$ cat config.mk
export PLATFORM = ihp-sg13g2
export DESIGN_NAME = uart_rx_cfg
export DESIGN_NICKNAME = d
export VERILOG_FILES = /design/src/rtl/uart_rx_cfg.sv
export SDC_FILE = /design/constraint.sdc
export NUM_CORES = 1
export LEC_CHECK = 0
export BUFFER_PORTS_ARGS = -buffer_cell sg13g2_buf_2
export CORE_MARGIN = 25
export CORE_UTILIZATION = 46
export DETAILED_ROUTE_END_ITERATION = 6
export SLEW_MARGIN = 30
export SYNTH_ARGS = -nofsm -noshare
export SYNTH_HDL_FRONTEND = slang
export SYNTH_SLANG_ARGS = --single-unit
$ cat constraint.sdc
create_clock -name i_clk -period 1.66 [get_ports i_clk]
set_clock_uncertainty 0.15 [all_clocks]
set_input_delay 0.332 -clock i_clk [delete_from_list [all_inputs] [get_ports i_clk]]
set_output_delay 0.332 -clock i_clk [all_outputs]
set_load 0.1 [all_outputs]
$ cat src/rtl/uart_rx_cfg.sv
// Configurable UART receiver: 2-FF synchroniser, 3-sample majority vote, 5-9N/O/E 1/2 framing,
// per-word error tags and an FWFT FIFO (or single holding register) on an AXIS master port.
module uart_rx_cfg #(
    parameter int CLKS_PER_BIT = 16,
    parameter int DATA_BITS    = 8,
    parameter int PARITY       = 0,
    parameter int STOP_BITS    = 1,
    parameter int FIFO_DEPTH   = 16
) (
    input  logic                 i_clk,
    input  logic                 i_arst,
    input  logic                 i_rxd,
    input  logic                 i_m_axis_tready,
    output logic                 o_m_axis_tvalid,
    output logic [DATA_BITS-1:0] o_m_axis_tdata,
    output logic [1:0]           o_m_axis_tuser,
    output logic                 o_rxd_busy,
    output logic                 o_overrun,
    output logic [((FIFO_DEPTH == 0) ? 1 : $clog2(FIFO_DEPTH + 1))-1:0] o_fifo_level
);
    localparam int LVL_W = (FIFO_DEPTH == 0) ? 1 : $clog2(FIFO_DEPTH + 1);
    localparam int CNT_W = $clog2(CLKS_PER_BIT);
    localparam int BIT_W = $clog2(DATA_BITS);
    localparam int WORD_W = DATA_BITS + 2;
    localparam int M = CLKS_PER_BIT / 2;
    localparam logic [CNT_W-1:0] SMP0     = CNT_W'(M - 1);
    localparam logic [CNT_W-1:0] SMP1     = CNT_W'(M);
    localparam logic [CNT_W-1:0] SMP2     = CNT_W'(M + 1);
    localparam logic [CNT_W-1:0] CNT_LAST = CNT_W'(CLKS_PER_BIT - 1);
    localparam logic [BIT_W-1:0] LAST_BIT = BIT_W'(DATA_BITS - 1);
    localparam logic             LAST_STP = 1'(STOP_BITS - 1);

    typedef enum logic [2:0] {S_WAIT_HI, S_IDLE, S_START, S_DATA, S_PAR, S_STOP} state_t;

    state_t               state, state_nx;
    logic                 rxd_m, rxd_s;
    logic [1:0]           arm;
    logic [CNT_W-1:0]     cnt;
    logic [BIT_W-1:0]     bit_cnt;
    logic                 stop_cnt, stop_last;
    logic                 s0, s1, vote, vote_now, busy;
    logic [DATA_BITS-1:0] shreg;
    logic                 ferr, perr;
    logic                 push_vld;
    logic [WORD_W-1:0]    push_word, rd_word;
    logic                 valid, ovr;
    logic [LVL_W-1:0]     level;

    // The synchroniser resets to idle-high, so the FSM must not trust rxd_s until
    // both stages have been loaded from the real line; arm tracks that.
    always_ff @(posedge i_clk or posedge i_arst) begin
        if (i_arst) begin
            rxd_m <= 1'b1;
            rxd_s <= 1'b1;
            arm   <= 2'b00;
        end else begin
            rxd_m <= i_rxd;
            rxd_s <= rxd_m;
            arm   <= {arm[0], 1'b1};
        end
    end

    assign vote      = (s0 & s1) | (s0 & rxd_s) | (s1 & rxd_s);
    assign vote_now  = busy && (cnt == SMP2);
    assign stop_last = (stop_cnt == LAST_STP);

    always_ff @(posedge i_clk or posedge i_arst) begin
        if (i_arst) state <= S_WAIT_HI;
        else        state <= state_nx;
    end

    always_comb begin
        state_nx = state;
        case (state)
            S_WAIT_HI: if (arm[1] && rxd_s) state_nx = S_IDLE;
            S_IDLE:    if (!rxd_s) state_nx = S_START;
            S_START:   if (vote_now) state_nx = vote ? S_IDLE : S_DATA;
            S_DATA:    if (vote_now && bit_cnt == LAST_BIT) state_nx = (PARITY != 0) ? S_PAR : S_STOP;
            S_PAR:     if (vote_now) state_nx = S_STOP;
            S_STOP:    if (vote_now && stop_last) state_nx = (ferr || !vote) ? S_WAIT_HI : S_IDLE;
            default:   state_nx = S_WAIT_HI;
        endcase
    end

    always_comb begin
        busy = 1'b0;
        case (state)
            S_START, S_DATA, S_PAR, S_STOP: busy = 1'b1;
            default:                        busy = 1'b0;
        endcase
    end

    always_ff @(posedge i_clk or posedge i_arst) begin
        if (i_arst) begin
            cnt       <= '0;
            bit_cnt   <= '0;
            stop_cnt  <= 1'b0;
            s0        <= 1'b0;
            s1        <= 1'b0;
            shreg     <= '0;
            ferr      <= 1'b0;
            perr      <= 1'b0;
            push_vld  <= 1'b0;
            push_word <= '0;
        end else begin
            push_vld <= 1'b0;
            if (!busy) begin
                cnt      <= '0;
                bit_cnt  <= '0;
                stop_cnt <= 1'b0;
                ferr     <= 1'b0;
                perr     <= 1'b0;
            end else begin
                cnt <= (cnt == CNT_LAST) ? '0 : cnt + 1'b1;
            end
            if (cnt == SMP0) s0 <= rxd_s;
            if (cnt == SMP1) s1 <= rxd_s;
            if (vote_now) begin
                case (state)
                    S_DATA: begin
                        shreg   <= {vote, shreg[DATA_BITS-1:1]};
                        bit_cnt <= bit_cnt + 1'b1;
                    end
                    S_PAR: perr <= (PARITY == 1) ? ~(^shreg ^ vote) : (^shreg ^ vote);
                    S_STOP: begin
                        if (!vote) ferr <= 1'b1;
                        stop_cnt <= stop_cnt + 1'b1;
                        if (stop_last) begin
                            push_vld  <= 1'b1;
                            push_word <= {perr, ferr | ~vote, shreg};
                        end
                    end
                    default: ;
                endcase
            end
        end
    end

    generate
        if (FIFO_DEPTH > 0) begin : g_fifo
            localparam int AW = (FIFO_DEPTH > 1) ? $clog2(FIFO_DEPTH) : 1;
            logic [WORD_W-1:0] mem [FIFO_DEPTH];
            logic [AW-1:0]     wr_ptr, rd_ptr;
            logic [LVL_W-1:0]  count;
            logic              full, pop, do_push;

            assign full    = (count == LVL_W'(FIFO_DEPTH));
            assign pop     = (count != '0) && i_m_axis_tready;
            // a pop in the same cycle frees the slot, so a full FIFO still accepts
            assign do_push = push_vld && (!full || pop);

            always_ff @(posedge i_clk) begin
                if (do_push) mem[wr_ptr] <= push_word;
            end

            always_ff @(posedge i_clk or posedge i_arst) begin
                if (i_arst) begin
                    wr_ptr <= '0;
                    rd_ptr <= '0;
                    count  <= '0;
                end else begin
                    if (do_push) wr_ptr <= wr_ptr + 1'b1;
                    if (pop)     rd_ptr <= rd_ptr + 1'b1;
                    case ({do_push, pop})
                        2'b10:   count <= count + 1'b1;
                        2'b01:   count <= count - 1'b1;
                        default: count <= count;
                    endcase
                end
            end

            assign valid   = (count != '0);
            assign rd_word = valid ? mem[rd_ptr] : '0;
            assign level   = count;
            assign ovr     = push_vld && full && !pop;
        end else begin : g_reg
            logic              hold_vld, pop, do_push;
            logic [WORD_W-1:0] hold_word;

            assign pop     = hold_vld && i_m_axis_tready;
            assign do_push = push_vld && (!hold_vld || pop);

            always_ff @(posedge i_clk or posedge i_arst) begin
                if (i_arst) begin
                    hold_vld  <= 1'b0;
                    hold_word <= '0;
                end else if (do_push) begin
                    hold_vld  <= 1'b1;
                    hold_word <= push_word;
                end else if (pop) begin
                    hold_vld  <= 1'b0;
                end
            end

            assign valid   = hold_vld;
            assign rd_word = hold_vld ? hold_word : '0;
            assign level   = hold_vld;
            assign ovr     = push_vld && hold_vld && !pop;
        end
    endgenerate

    assign o_m_axis_tvalid = valid;
    assign o_m_axis_tdata  = rd_word[DATA_BITS-1:0];
    assign o_m_axis_tuser  = rd_word[WORD_W-1:DATA_BITS];
    assign o_rxd_busy      = busy;
    assign o_overrun       = ovr;
    assign o_fifo_level    = level;

endmodule

==> results of run 1 <==
per-stage QoR:
| stage | worst slack, ns | hold WS [ns] | TNS, ns | total power [mW] | instance area [sq um] |
|---|---|---|---|---|---|
| floorplan | 0.0372 | 0.0336 | 0 | 9.53 | 19200 |
| global placement | 0.0662 | 0.0369 | 0 | 10.1 | 19800 |
| detailed placement | 0.0772 | 0.0342 | 0 | 10.1 | 19800 |
| CTS | -0.156 | 0.0439 | -1.45 | 14.5 | 21500 |
| global route | -0.244 | 0.0487 | -2.06 | 14.9 | 21500 |
| finish | -0.138 | 0.0421 | -1.15 | 14.5 | 21500 |
final timing paths:
path	startpoint	end	depth (start not counted)
min in group asynchronous	i_arst	bit_cnt[2]$_DFF_PP0_	2
hold reg to reg	rxd_m$_DFF_PP1_	rxd_s$_DFF_PP1_	0
setup reg to reg	o_fifo_level[2]$_DFFE_PP0P_	g_fifo.mem[13][4]$_DFFE_PP_	7
setup / recovery	g_fifo.rd_ptr[0]$_DFFE_PP0P_	o_m_axis_tdata[2]	6
max in group asynchronous	i_arst	shreg[1]$_DFFE_PP0P_	4
hold / removal	rxd_m$_DFF_PP1_	rxd_s$_DFF_PP1_	0
area by class of cell:
cell class,instances,area share (%)
flip-flops and latches,211,48.0
multi-input cells,393,30.9
repair buffers,128,8.64
clock buffers,34,6.65
tie cells,161,5.42
inverters,13,0.337
cells by family (layout without fill, tap and decap cells):
| family | Yosys count | count (layout) | share of synthesized area, % |
|---|---|---|---|
| mux | 220 | 220 | 26.7 |
| compound gates | 55 | 55 | 3.08 |
| xor+xnor | 24 | 24 | 1.94 |
| flops | 211 | 211 | 57.6 |
| buf+inv | 82 | 175 | 5.58 |
| other cells | 1 | 161 | 0.0405 |
| simple gates | 94 | 94 | 5.04 |
flip-flops by register name (all words and copies together) (netlist names), 2 cells and up:
register,count
g_fifo.mem,160
arm,2
o_fifo_level,5
state,3
cnt,4
g_fifo.wr_ptr,4
shreg,8
push_word,10
bit_cnt,3
g_fifo.rd_ptr,4
layer usage:
| layer | global-route usage, % | vias up | routed length, um |
|---|---|---|---|
| Metal1 | - | 3026 | - |
| Metal2 | 16.8 | 2698 | 16700 |
| Metal3 | 10.1 | 58 | 12900 |
| Metal4 | 0 | 0 | 336 |
| Metal5 | 0 | - | 0 |
cells in the final DEF, fill, tap and decap left out, types with 7 or more instances in the layout:
master    count
dfrbpq_1    203
mux2_1      180
tiehi       161
buf_1        58
buf_16       45
mux4_1       40
buf_2        33
a22oi_1      21
xnor2_1      20
buf_8        17
nor2_1       15
o21ai_1      13
inv_1        12
nand3_1      12
nand2_2      12
nand2_1      10
a21oi_2      10
dfrbpq_2      8
buf_4         8
a21oi_1       7
power by group:
| group | switching [mW] | internal [mW] |
|---|---|---|
| registers | 0.159 | 7.21 |
| clock network | 1.43 | 2.74 |
| logic | 1.21 | 1.76 |
timing repair:
action / in CTS / in global routing
cloned: 0 / 0
endpoints found under the hold margin: 1 / 0
setup buffers: 3 / 7
pin swaps: 17 / 9
setup endpoints to repair: 13 / 20
resized for setup: 17 / 10
hold buffers: 1 / 0
critical path: cells and delay by family, from the launching register on:
kind / cells / cell delay [ns]
mux: 1 / 0.25
buf+inv: 3 / 0.32
flops: 1 / 0.22
compound gates: 2 / 0.22
==> results_dict.tcl, run 1 <==
set metrics [dict create \
    min-delay-path-class "reg2reg" \
    cpPeakStageDelay_ns 0.25 \
    synthFlopType "dfrbpq_1" \
    peakVddDrop_v 0.00605 \
    port-buffer-count 21 \
    final_cells 940 \
    drt-initial-drc-count 318 \
    via_per_inst 6.15 \
    leakagePower_nw 1190 \
    yosysUniqueCellTypes 35 \
    fmax_mhz 556 \
    grt_pass1_wl_mm 46.9 \
    layout-drive-gt1-share_pct 15.3 \
    drt_wl_total_mm 30.0 \
    maxSlewHeadroom_pct 87.9 \
    setup_viol 10 \
    cts_tree "built" \
    wl_per_cell_um 31.9 \
    hold_viol 0 \
    grt.overflow.total 0 \
    drv_slew 0 \
    yosysMostFrequentCell "dfrbpq_1" \
    start_util_pct 47.3 \
    multi_input_area_sq_mm 0.00666 \
    dpl.hpwl_mm 22.5 \
    crit_type "reg2out" \
    place_inst 895 \
    r2r_slack_ns 0.12 \
    syn_area_sq_mm 0.0179 \
    numCtsBuffers 32 \
    drv_fanout 0 \
    cts_sinks 211 \
    critPathSlowestCell "mux4_1" \
    taps 0 \
    syn_area_per_cell_sq_um 26.1 \
    ioPinCount 22 \
    crit_path_cell_trace "buf_8 > buf_16 > mux4_1 > a22oi_1 > a21oi_2 > buf_16" \
    cts_buffer_depth 3 \
    ys_seq_area_share_pct 57.6 \
    cts-root-buf "buf_8" \
    nets 944 \
    htreeDepth 2 \
    die_w_um 247 \
    drc 0 \
    setup_ws_ns -0.138 \
    antenna_found_initial 0 \
    drtAntennaViolNets 0 \
    grt_pass1_vias 6269 \
    crit_top_cell "buf_16" \
    dieHeight_um 247 \
    std_cell_rows 51 \
    ys_top_cells_by_count "dfrbpq_1, mux2_1, mux4_1" \
    diodes 0 \
    p_per_area_mw_per_mm2 673 \
    fin_crit_sh_pct 108 \
    syn_inst 687 \
    yosys_register_bits 211 \
    yosys.area.top_type_share_pct 57.6 \
    cap_violations 0 \
    worstMarginPinSlew_ns 0.304 \
    synthTopCellsByArea "dfrbpq_1, mux2_1, mux4_1, buf_8, xnor2_1" \
    seqCellArea_sq_mm 0.0104 \
    gp_congestion 0.458 \
    yosysWarnings 1 \
    cp.required_ns 1.18 \
    core_area_sq_mm 0.0379 \
    drt-pass1-iter-count 4 \
    clkTransAtPathRegs_ns 0.03 \
    insertion_delay_ns 0.30 \
    fin_crit_ns 1.80 \
    routed-via-count 5782 \
    endpoint_kind "primary output" \
    nFillCells 1855 \
    critPathArrivalTime_ns 1.32 \
    grt_max_degree 9 \
    post-route-util_pct 56.8 \
    startpoint_type "flip-flop" \
    path_max_fanout 7 \
    outcome "complete, but fails checks" \
    failed_checks "negative setup slack" \
    area_delta_synth_final_pct 20.1 \
    globalRouteTotalUtil_pct 6.55 \
    rsz0062_at_grt "yes" \
    die-area_sq_mm 0.0613 \
    synth_top_area_cell "dfrbpq_1" \
]
(Power assumes the default switching activity.)
==> run 2: changes to the inputs <==
--- a/config.mk
+++ b/config.mk
@@ -5,7 +5,7 @@
 export SDC_FILE = /design/constraint.sdc
 export NUM_CORES = 1
 export LEC_CHECK = 0
-export BUFFER_PORTS_ARGS = -buffer_cell sg13g2_buf_2
+export BUFFER_PORTS_ARGS = -buffer_cell sg13g2_buf_4
 export CORE_MARGIN = 25
 export CORE_UTILIZATION = 46
 export DETAILED_ROUTE_END_ITERATION = 6
==> results_dict.tcl, run 2 (synthesized netlist as in run 1, its figures left out) <==
set metrics [dict create \
    outcome "complete, but fails checks" \
    failed_checks "negative setup slack" \
    cts_tree "built" \
    p_per_area_mw_per_mm2 680 \
    peakVddDrop_v 0.0159 \
    insertion_delay_ns 0.30 \
    gp_congestion 0.461 \
    drt-pass1-iter-count 4 \
    metal2_length_mm 16.9 \
    p_sw_share_pct 19.1 \
    critPathArrivalTime_ns 1.33 \
    taps 0 \
    clkTransAtPathRegs_ns 0.03 \
    fin_crit_sh_pct 109 \
    leakagePower_nw 1200 \
    drc 0 \
    endpoint_kind "primary output" \
    cp.required_ns 1.18 \
    layout-drive-gt1-share_pct 16.2 \
    postLayoutCellArea_sq_mm 0.0214 \
    cap_violations 0 \
    hp-start "arm[0]$_DFF_PP0_" \
    drtAntennaViolNets 0 \
    startpoint "g_fifo.rd_ptr[0]$_DFFE_PP0P_" \
    nets 948 \
    setup_ws_ns -0.152 \
    p_sw_mw 2.79 \
    internal_power_mw 11.8 \
    dieHeight_um 247 \
    final_cells 944 \
    ioPinCount 22 \
    die-area_sq_mm 0.0613 \
    pwr-share-clk_pct 28.7 \
    fin_tns_setup_ns -1.24 \
    via_per_inst 6.07 \
    grt_max_degree 9 \
    combPwrFrac_pct 20.7 \
    regMostFlops "g_fifo.mem" \
    cts_sinks 211 \
    crit_type "reg2out" \
    setup_viol 11 \
    numCtsBuffers 32 \
    die_w_um 247 \
    place_inst 898 \
    metal3WireLength_mm 12.4 \
    reg2reg_from "o_fifo_level[3]$_DFFE_PP0P_" \
    hold_viol 0 \
    dpl.hpwl_mm 22.8 \
    drt_wl_total_mm 29.8 \
    drv_slew 0 \
    cts_buffer_depth 3 \
    worstMarginPinSlew_ns 0.261 \
    path_max_fanout 8 \
    rsz0062_at_grt "yes" \
    final_common_cell "dfrbpq_1" \
    maxSlewHeadroom_pct 89.6 \
    antenna_found_initial 0 \
    drt-initial-drc-count 317 \
    std_cell_rows 51 \
    top_regs "g_fifo.mem x160, push_word x10, shreg x8" \
    fmax_mhz 552 \
    placed_area_sq_mm 0.0195 \
    wl_per_cell_um 31.5 \
    min-delay-path-class "reg2reg" \
    startpoint_type "flip-flop" \
    fin_crit_ns 1.81 \
    globalRouteTotalUtil_pct 6.41 \
    power.share.sequential_pct 50.6 \
    route.metal4.wl_um 510 \
    routed-via-count 5732 \
    grt.overflow.total 0 \
    grt_pass1_vias 6245 \
    htreeDepth 2 \
    drv_fanout 0 \
    grt_pass1_wl_mm 45.7 \
    layout_common_cells "dfrbpq_1, mux2_1, tiehi, buf_1, mux4_1" \
    area_delta_synth_final_pct 19.3 \
    diodes 0 \
    cts-root-buf "buf_8" \
    start_util_pct 47.3 \
    post-route-util_pct 56.4 \
    largest_reg_flops 160 \
    core_area_sq_mm 0.0379 \
    port-buffer-count 21 \
]
[run 2: cell count changes in the layout (fill, tap and decap cells not counted), sizes merged]
| cell | change |
|---|---|
| buf | +4 |
[run 2: worst max-delay path, cell delays in order, from the launching register on]
cell	delay (ns)
dfrbpq_2	0.22
buf_16	0.10
buf_8	0.10
mux4_1	0.26
a22oi_1	0.13
a21oi_2	0.09
buf_8	0.12
[run 2: layout make-up]
type | count | area [sq um]
Fill cell | 1834 | 16500
Sequential cell | 211 | 10300
Multi-Input combinational cell | 393 | 6660
Timing Repair Buffer | 132 | 1720
Clock buffer | 34 | 1430
Tie cell | 161 | 1170
Inverter | 13 | 72.6
[run 2: path summary, 6_finish.rpt]
kind	end	slack (ns)	depth (start not counted)
max	o_m_axis_tdata[0]	-0.15	6
min	arm[1]$_DFF_PP0_	0.04	0
max reg2reg	g_fifo.mem[4][2]$_DFFE_PP_	0.09	8
min reg2reg	arm[1]$_DFF_PP0_	0.04	0
max in group asynchronous	g_fifo.rd_ptr[3]$_DFFE_PP0P_	0.78	3
min in group asynchronous	cnt[3]$_DFF_PP0_	0.25	2
[run 2: power groups by stage]
stage                     sequential (mW)  combinational (mW)  clock, mW
after floorplan                      7.47                2.06          0
after global placement               7.39                2.69          0
after detailed placement             7.41                2.69          0
after CTS                            7.36                2.96       4.23
after global routing                 7.38                3.16       4.41
final                                7.36                3.02       4.19
[run 2: repair_timing]
item,CTS,global route
endpoints found under the hold margin,1,0
pin swaps,15,10
hold buffers,1,0
resized for setup,33,29
setup endpoints to repair,13,105
cloned,0,0
setup buffers,6,5
[run 2: metrics by stage]
step	worst slack (ns)	hold WS [ns]	power (mW)
6_report	-0.152	0.0436	14.6
5_1_grt	-0.228	0.0461	15.0
4_1_cts	-0.181	0.0454	14.6
3_5_place_dp	0.0374	0.0385	10.1
3_3_place_gp	0.0575	0.0341	10.1
2_1_floorplan	0.0372	0.0336	9.53
[run 2: metal layers]
metal | vias to the layer above | GRT usage [%] | part of all wire (%)
Metal2 | 2634 | 16.6 | 57
Metal1 | 3028 | - | -
Metal3 | 70 | 9.67 | 42
Metal5 | - | 0 | 0
Metal4 | 0 | 0.0492 | 1.7
==> run 3: changes to the inputs <==
--- a/config.mk
+++ b/config.mk
@@ -9,6 +9,8 @@
 export CORE_MARGIN = 25
 export CORE_UTILIZATION = 46
 export DETAILED_ROUTE_END_ITERATION = 6
+export HOLD_SLACK_MARGIN = 0.1
+export RECOVER_POWER = 50
 export SLEW_MARGIN = 30
 export SYNTH_ARGS = -nofsm -noshare
 export SYNTH_HDL_FRONTEND = slang
==> results_dict.tcl, run 3 (synthesized netlist as in run 1, its figures left out) <==
set metrics [dict create \
    route.metal4.wl_um 394 \
    regMostFlops "g_fifo.mem" \
    hold_viol 0 \
    leakagePower_nw 1200 \
    via_per_inst 6.07 \
    top_layer_used "Metal4" \
    drv_slew 0 \
    insertion_delay_ns 0.30 \
    cts_buffer_depth 3 \
    grt_pass1_wl_mm 45.7 \
    failed_checks "negative setup slack" \
    largest_reg_flops 160 \
    place_inst 898 \
    outcome "complete, but fails checks" \
    antenna_found_initial 0 \
    worstMarginPinSlew_ns 0.432 \
    drt_wl_total_mm 29.7 \
    endpoint_kind "primary output" \
    holdWs_ns 0.141 \
    final_common_cell "dfrbpq_1" \
    min-delay-path-class "reg2reg" \
    grt_max_degree 9 \
    nets 950 \
    final_cells 946 \
    startpoint_type "flip-flop" \
    grt_pass1_vias 6248 \
    fmax_mhz 552 \
    cts_sinks 211 \
    ioPinCount 22 \
    grt.overflow.total 0 \
    drv_fanout 0 \
    gp_congestion 0.461 \
    p_per_area_mw_per_mm2 681 \
    port-buffer-count 21 \
    htreeDepth 2 \
    taps 0 \
    dpl.hpwl_mm 22.8 \
    drt-initial-drc-count 323 \
    metal3WireLength_mm 12.4 \
    path_max_fanout 8 \
    core_area_sq_mm 0.0379 \
    drt-pass1-iter-count 4 \
    drc 0 \
    rsz0062_at_grt "yes" \
    wl_per_cell_um 31.4 \
    globalRouteTotalUtil_pct 6.41 \
    top_regs "g_fifo.mem x160, push_word x10, shreg x8" \
    area_delta_synth_final_pct 18.9 \
    numCtsBuffers 32 \
    routed-via-count 5741 \
    maxSlewHeadroom_pct 82.8 \
    std_cell_rows 51 \
    peakVddDrop_v 0.0159 \
    clkTransAtPathRegs_ns 0.03 \
    start_util_pct 47.3 \
    cap_violations 0 \
    setup_ws_ns -0.152 \
    cts_tree "built" \
    cts-root-buf "buf_8" \
    layout-drive-gt1-share_pct 13.2 \
    drtAntennaViolNets 0 \
    setup_viol 11 \
    critPathArrivalTime_ns 1.33 \
    fin_crit_sh_pct 109 \
    metal2_length_mm 16.9 \
    cp.required_ns 1.18 \
    crit_type "reg2out" \
    layout_common_cells "dfrbpq_1, mux2_1, tiehi, buf_1, mux4_1" \
    fin_crit_ns 1.81 \
    diodes 0 \
    die-area_sq_mm 0.0613 \
    dieHeight_um 247 \
    total_power_mw 14.5 \
    die_w_um 247 \
]
-- run 3: cell count changes in the layout (fill, tap and decap cells not counted), moves of 3 or more --
cell     before  now
and4_2        4    1
nand2_1      10   16
buf_1        54   65
nand2_2      12    6
buf_2        35   30
and4_1        0    3
buf_4        14    7
-- run 3: layout make-up --
class                           count  area [sq um]
Timing Repair Buffer              134          1690
Fill cell                        1856         16600
Inverter                           13          72.6
Sequential cell                   211         10300
Clock buffer                       34          1430
Multi-Input combinational cell    393          6610
Tie cell                          161          1170
-- run 3: power by group --
part | total [mW] | switching, mW | internal [mW]
Clock | 4.18 | 1.44 | 2.74
Combinational | 2.98 | 1.19 | 1.79
Sequential | 7.36 | 0.156 | 7.20
-- run 3: worst max-delay path, stage by stage, from the launching register on --
cell and delay [ns]:
dfrbpq_2 0.22, buf_16 0.10, buf_8 0.10, mux4_1 0.26, a22oi_1 0.12, a21oi_2 0.09
buf_8 0.12
-- run 3: stage by stage --
stage	setup WS, ns	cell area (sq um)	setup TNS (ns)	utilization (%)
floorplan	0.0372	19200	0	-
finish	-0.152	21300	-1.28	56.2
CTS	-0.181	21300	-1.58	56.2
global placement	0.0575	19500	0	51.3
global route	-0.228	21300	-3.87	56.2
detailed placement	0.0374	19500	0	51.3
-- run 3: what timing repair did --
item / in CTS / in global routing
setup endpoints to repair: 13 / 105
hold endpoints to repair: 3 / 0
gates resized for setup: 33 / 29
pin swaps: 15 / 10
hold buffers: 3 / 0
setup buffers: 6 / 5
-- run 3: metal layers --
layer	vias up	global-route usage [%]
Metal5	-	0
Metal4	0	0.0492
Metal3	64	9.67
Metal2	2644	16.7
Metal1	3033	-
-- run 3: worst paths after layout --
path,startpoint,to,slack [ns],cells past startpoint
worst max-delay path,g_fifo.rd_ptr[0]$_DFFE_PP0P_,o_m_axis_tdata[0],-0.15,6
worst min-delay path,perr$_DFF_PP0_,perr$_DFF_PP0_,0.14,2
worst max register to register,o_fifo_level[3]$_DFFE_PP0P_,g_fifo.mem[8][7]$_DFFE_PP_,0.03,8
worst min register to register,perr$_DFF_PP0_,perr$_DFF_PP0_,0.14,2
max in group asynchronous,i_arst,push_word[6]$_DFFE_PP0P_,0.45,4
min in group asynchronous,i_arst,cnt[3]$_DFF_PP0_,0.35,2
